===== src/rtl/spdif_pkg.sv =====
// spdif_pkg: shared constants for the IEC 60958 frame encoder.
// Preamble patterns, subframe slot map and block sizing.
package spdif_pkg;

    // Preambles, MSB first, relative to the level entering the preamble
    localparam logic [7:0] PRE_B = 8'b1110_1000;
    localparam logic [7:0] PRE_M = 8'b1110_0010;
    localparam logic [7:0] PRE_W = 8'b1110_0100;

    localparam logic [4:0] SLOT_AUD_LO = 5'd4;
    localparam logic [4:0] SLOT_V      = 5'd28;
    localparam logic [4:0] SLOT_U      = 5'd29;
    localparam logic [4:0] SLOT_C      = 5'd30;
    localparam logic [4:0] SLOT_P      = 5'd31;

    localparam int FRAMES_PER_BLOCK = 192;
    localparam int SUBFRAME_SLOTS   = 32;
    localparam int AUD_W            = 24;

    typedef enum logic {
        SUB_L = 1'b0,
        SUB_R = 1'b1
    } sub_e;

endpackage


===== src/rtl/spdif_bmc.sv =====
// spdif_bmc: biphase-mark line coder, one UI per tick.
// Preamble UIs are pattern bits relative to the entry line level.
module spdif_bmc (
    input  logic clk,
    input  logic rst_n,
    input  logic tick_i,
    input  logic pre_i,
    input  logic pre_first_i,
    input  logic pre_bit_i,
    input  logic data_i,
    input  logic half_i,
    output logic line_o
);
    logic line_q, line_d;
    logic base_q, base_d;

    // Next UI level: preamble pattern or the two halves of a BMC cell
    always_comb begin
        base_d = pre_first_i ? line_q : base_q;
        line_d = line_q;
        if (pre_i) begin
            line_d = pre_bit_i ^ base_d;
        end else if (!half_i) begin
            line_d = ~line_q;
        end else begin
            line_d = line_q ^ data_i;
        end
    end

    // Line level and preamble entry level advance on UI boundaries
    always_ff @(posedge clk or negedge rst_n) begin
        if (!rst_n) begin
            line_q <= 1'b0;
            base_q <= 1'b0;
        end else if (tick_i) begin
            line_q <= line_d;
            base_q <= base_d;
        end
    end

    assign line_o = line_q;

endmodule


===== src/rtl/spdif_frame_encoder.sv =====
// spdif_frame_encoder: buffers one stereo sample and emits
// IEC 60958 consumer frames as a biphase-mark line signal.
module spdif_frame_encoder
    import spdif_pkg::*;
#(
    parameter int unsigned UI_DIV = 4,
    parameter logic [31:0] CS_LO  = 32'h0200_0004
) (
    input  logic             clk,
    input  logic             rst_n,
    input  logic             s_valid,
    output logic             s_ready,
    input  logic [AUD_W-1:0] s_left,
    input  logic [AUD_W-1:0] s_right,
    output logic             spdif_out,
    output logic             block_start,
    output logic             underrun
);
    localparam int DW = (UI_DIV > 1) ? $clog2(UI_DIV) : 1;
    localparam logic [DW-1:0] DIV_MAX = DW'(UI_DIV - 1);
    localparam logic [7:0] FRAME_MAX = 8'(FRAMES_PER_BLOCK - 1);
    localparam logic [4:0] SLOT_MAX  = 5'(SUBFRAME_SLOTS - 1);

    logic [DW-1:0]    div_q, div_d;
    logic [7:0]       frame_q, frame_d;
    logic [4:0]       slot_q, slot_d;
    logic             half_q, half_d;
    sub_e             sub_q, sub_d;

    logic             full_q;
    logic [AUD_W-1:0] hold_l_q, hold_r_q;
    logic [AUD_W-1:0] work_l_q, work_r_q;
    logic             v_q;
    logic             block_start_q, underrun_q;

    logic             tick, load, xfer;
    logic [AUD_W-1:0] aud;
    logic [31:0]      aud_ext;
    logic [4:0]       aud_idx;
    logic             c_bit, par, data_bit;
    logic [7:0]       pre_pat;
    logic             pre, pre_first, pre_bit;

    assign tick    = (div_q == '0);
    assign load    = tick && slot_q == '0 && !half_q && sub_q == SUB_L;
    assign xfer    = s_valid && !full_q;
    assign s_ready = !full_q;

    // Position counters: UI divider, half cell, slot, subframe, frame
    always_comb begin
        div_d   = (div_q == DIV_MAX) ? '0 : div_q + 1'b1;
        half_d  = half_q;
        slot_d  = slot_q;
        sub_d   = sub_q;
        frame_d = frame_q;
        if (tick) begin
            half_d = ~half_q;
            if (half_q) begin
                slot_d = slot_q + 5'd1;
                if (slot_q == SLOT_MAX) begin
                    sub_d = sub_e'(~sub_q);
                    if (sub_q == SUB_R) begin
                        frame_d = (frame_q == FRAME_MAX) ?
                                  8'd0 : frame_q + 8'd1;
                    end
                end
            end
        end
    end

    // Subframe assembly: slot bit, channel status, parity, preamble
    always_comb begin
        aud      = (sub_q == SUB_R) ? work_r_q : work_l_q;
        aud_ext  = {8'd0, aud};
        aud_idx  = slot_q - SLOT_AUD_LO;
        c_bit    = (frame_q[7:5] == 3'd0) ? CS_LO[frame_q[4:0]] : 1'b0;
        par      = ^{aud, v_q, 1'b0, c_bit};
        data_bit = 1'b0;
        unique case (1'b1)
            slot_q < SLOT_V:  data_bit = aud_ext[aud_idx];
            slot_q == SLOT_V: data_bit = v_q;
            slot_q == SLOT_U: data_bit = 1'b0;
            slot_q == SLOT_C: data_bit = c_bit;
            slot_q == SLOT_P: data_bit = par;
            default:          data_bit = 1'b0;
        endcase
        pre_pat   = (sub_q == SUB_R) ? PRE_W :
                    (frame_q == 8'd0) ? PRE_B : PRE_M;
        pre_bit   = pre_pat[~{slot_q[1:0], half_q}];
        pre       = slot_q < SLOT_AUD_LO;
        pre_first = slot_q == '0 && !half_q;
    end

    // Counters, handshake, load point and status pulses
    always_ff @(posedge clk or negedge rst_n) begin
        if (!rst_n) begin
            div_q         <= '0;
            half_q        <= 1'b0;
            slot_q        <= '0;
            sub_q         <= SUB_L;
            frame_q       <= '0;
            full_q        <= 1'b0;
            hold_l_q      <= '0;
            hold_r_q      <= '0;
            work_l_q      <= '0;
            work_r_q      <= '0;
            v_q           <= 1'b1;
            block_start_q <= 1'b0;
            underrun_q    <= 1'b0;
        end else begin
            div_q         <= div_d;
            half_q        <= half_d;
            slot_q        <= slot_d;
            sub_q         <= sub_d;
            frame_q       <= frame_d;
            block_start_q <= load && frame_q == 8'd0;
            underrun_q    <= load && !full_q;
            if (xfer) begin
                hold_l_q <= s_left;
                hold_r_q <= s_right;
            end
            if (load) begin
                // an empty load point may still accept for the next frame
                full_q <= xfer;
                if (full_q) begin
                    work_l_q <= hold_l_q;
                    work_r_q <= hold_r_q;
                    v_q      <= 1'b0;
                end else begin
                    work_l_q <= '0;
                    work_r_q <= '0;
                    v_q      <= 1'b1;
                end
            end else if (xfer) begin
                full_q <= 1'b1;
            end
        end
    end

    assign block_start = block_start_q;
    assign underrun    = underrun_q;

    spdif_bmc u_bmc (
        .clk        (clk),
        .rst_n      (rst_n),
        .tick_i     (tick),
        .pre_i      (pre),
        .pre_first_i(pre_first),
        .pre_bit_i  (pre_bit),
        .data_i     (data_bit),
        .half_i     (half_q),
        .line_o     (spdif_out)
    );

endmodule


===== config.mk =====
export PLATFORM = ihp-sg13g2
export DESIGN_NAME = spdif_frame_encoder
export DESIGN_NICKNAME = d
export VERILOG_FILES = /design/src/rtl/spdif_pkg.sv /design/src/rtl/spdif_bmc.sv /design/src/rtl/spdif_frame_encoder.sv
export SDC_FILE = /design/constraint.sdc
export NUM_CORES = 1
export LEC_CHECK = 0
export ABC_AREA = 1
export BUFFER_PORTS_ARGS = -buffer_cell sg13g2_buf_2
export CORE_MARGIN = 35
export CORE_UTILIZATION = 60
export CTS_BUF_LIST = sg13g2_buf_2
export DETAILED_ROUTE_END_ITERATION = 7
export PLACE_DENSITY = 0.83
export SETUP_SLACK_MARGIN = 0.4
export SLEW_MARGIN = 40
export SYNTH_ARGS = -nofsm -noshare
export SYNTH_HDL_FRONTEND = slang
export SYNTH_SLANG_ARGS = --single-unit

===== constraint.sdc =====
create_clock -name clk -period 2.1 [get_ports clk]
set_input_delay 0.315 -clock clk [delete_from_list [all_inputs] [get_ports clk]]
set_output_delay 0.315 -clock clk [all_outputs]
set_load 0.05 [all_outputs]

==> reports/results.ini <==
[logic_synthesis]
ys_seq_area_share_pct=53.64
synth_area_per_cell_um2=15.05
syn_inst=722
yosys.area_share.xor_xnor_pct=4.140
syn_nets=773
yosys-top-cells-area=dfrbpq_1 54%, nand2_1 11%, nor2_1 5.7%, o21ai_1 5.7%, inv_1 4.9%
synthesis.area_um2=10870
ys_types=27
synth.area.mux_share_pct=0.5008
ys_warn_count=1
synth_comb_area_leader=simple AND/OR/NAND/NOR gates
synth_compound_area_share_pct=11.57
ys_ff_latch=119
synth_top_area_share_pct=53.64
synth_simple_gate_area_share_pct=21.39
synth_top_area_cell=dfrbpq_1

[clock_network]
worstSkewPairLatency_ns=0.41
cts.clk_slew.worst_paths_ns=0.05
clock_path_buffers=3
htree_levels=5
clkSinkCount=119
postCtsHoldBufs=0
cts_tree=built
root_buffer=buf_2
cts_buffers=49

[finish]
utilization_pct=70.99
diodes=0
syn2layout_area_growth_pct=12.82
multi_input_area_um2=4137
fin_nets=931
fillers=795
layout_common_cells=149 x nand2_1, 118 x dfrbpq_1, 109 x buf_2
drive_above_1_share_pct=16.35
final_common_cell=nand2_1
regArea_um2=5831

[sta]
finalCritPeriodShare_pct=80.04
rsz0062_at_grt=true
slew_violations=0
setup_tns_ns=0
setup_viol=0
drv_fanout=1
clock_skew_ns=0.02600
worst_pin_slew_ns=0.3494
max_freq_mhz=594.9
relSlewSlack_pct=86.07
finalCriticalPeriod_ns=1.681
finalHoldViolCount=0

[global_route]
grt_usage_pct=6.331
grt_pass1_vias=5006
grt_max_degree=17
grt_pass1_wl_um=31440
grt_overflow_total=0
antenna_found_initial=0

[min_path]
min_path_type=input pin to register
min_to=hold_l_q[2]
whs_path_depth=3
hp-start=s_left[2]

[critical_path]
critPathCaptureType=register
startpoint_type=register
rrSetupSlack_ns=0.42
cp_data_arrival_time_ns=1.97
r2r-start=sub_q
r2r_end=u_bmc.line_o
worstPathMaxFanout=6
worstPathRequired_ns=2.39
r2r_cells=16
worstSetupPathType=register to register

[pwr]
pwr-share-comb_pct=6.8
p_clk_share_pct=22.4
power-per-cell-area_nw_per_um2=382.4
p_leak_uw=0.3916
p_seq_share_pct=70.8
switching_power_uw=830.2
swShare_pct=17.71
ir_drop_mv=8.888
internal_power_uw=3858

[floorplan]
fp.dieArea_um2=41860
rows=34
die_x_um=204.6
core_region_area_um2=17270
initial_core_util_pct=62.92
io_pins=55
die_h_um=204.6
nWellTaps=0

[run]
drv_cap=0

[drt]
drtIter0Drc=254
postRouteAntennaNets=0
via_per_inst=5.751
drt_wl_total_um=20120
vias=5101
wl_per_cell_um=22.68
firstDrtPassIters=5
route.detailed.drc=0

[placed_design]
port_buffers=54
gp_congestion=0.5025
hpwl_um=15890

[status]
status=finished with violations
violations=fanout limit

==> per-layer routing <==
layer | wire length, um | GRT usage (%) | share of wire, %
Metal5 | 72 | 0 | 0.36
Metal4 | 932 | 0.1134 | 4.6
Metal3 | 7959 | 9.356 | 40
Metal2 | 11160 | 16.61 | 55
==> power by group through the flow <==
stage / Combinational [uW] / Clock (uW) / Sequential [uW]
after global placement: 303 / 0 / 3350
after CTS: 325 / 1050 / 3320
after global routing: 365 / 1160 / 3340
after floorplan: 183 / 0 / 3340
after detailed placement: 324 / 0 / 3360
final: 319 / 1050 / 3320
==> logic make-up after synthesis <==
group,after synthesis
XOR/XNOR,31
multiplexers,3
buffers and inverters,130
flip-flops,119
AND/OR/NAND/NOR,303
AO/OA/AOI/OAI,136
==> state kept, by name, indices dropped and copies added (netlist names), 2 cells and up <==
name and flops:
work_r_q 24, slot_q 5, hold_l_q 24, work_l_q 24, div_q 2, hold_r_q 24
frame_q 8
==> cell usage after synthesis, drive strengths merged <==
cell type / number
inv: 99
a21oi: 58
buf: 31
nand2b: 5
mux2: 3
o21ai: 68
nand2: 170
nor2b: 15
xnor2: 25
a22oi: 8
dfrbpq: 119
nor4: 1
nor3: 2
nor2: 86
a221oi: 1
xor2: 6
nand4: 5
a21o: 1
and2: 1
nand3: 18
==> through the flow <==
| step | instance area (um2) | hold WS (ns) | power (uW) | std cells | setup slack, ns |
|---|---|---|---|---|---|
| floorplan | 10870 | 0.2579 | 3526 | 722 | 0.6134 |
| global placement | 11450 | 0.2685 | 3653 | 812 | 0.3350 |
| detailed placement | 11450 | 0.2773 | 3684 | 812 | 0.2286 |
| CTS | 11980 | 0.06207 | 4699 | 870 | 0.3858 |
| global route | 12260 | 0.01046 | 4865 | 887 | 0.2937 |
| finish | 12260 | 0.08466 | 4688 | 887 | 0.4192 |
==> worst max-delay path, cell delays in order, from the launching register on <==
cell and delay [ns]:
dfrbpq_2 0.24, buf_8 0.10, buf_8 0.08, nand2_2 0.06
o21ai_1 0.07, xnor2_1 0.16, xnor2_1 0.17, xnor2_1 0.17
nand2_1 0.10, nand2_2 0.05, nand2_2 0.05, nand3_1 0.06
nand2_2 0.05, nand2_2 0.03, nand3_1 0.08, nand2_1 0.05
nand2_2 0.04
==> worst max-delay path by stage <==
stage	from	to	depth (start not counted)
global placement	sub_q	u_bmc.line_o	15
CTS	sub_q	u_bmc.line_o	16
finish	sub_q	u_bmc.line_o	16
floorplan	sub_q	u_bmc.line_o	15
detailed placement	sub_q	u_bmc.line_o	15
global route	sub_q	u_bmc.line_o	17
==> final cells by class <==
class,count,share of cell area (%)
multi-input combinational,473,33.74
inverter,99,4.454
clock buffer,49,3.625
timing repair buffer,138,10.22
sequential,119,47.56
clock inverter,9,0.3995
==> what timing repair did <==
item                                    in CTS  in global routing
setup buffers                                0                 17
pin swaps                                    3                 24
gates resized for setup                      8                 33
endpoints found under the setup margin      16                 34
(Power assumes the default switching activity.)
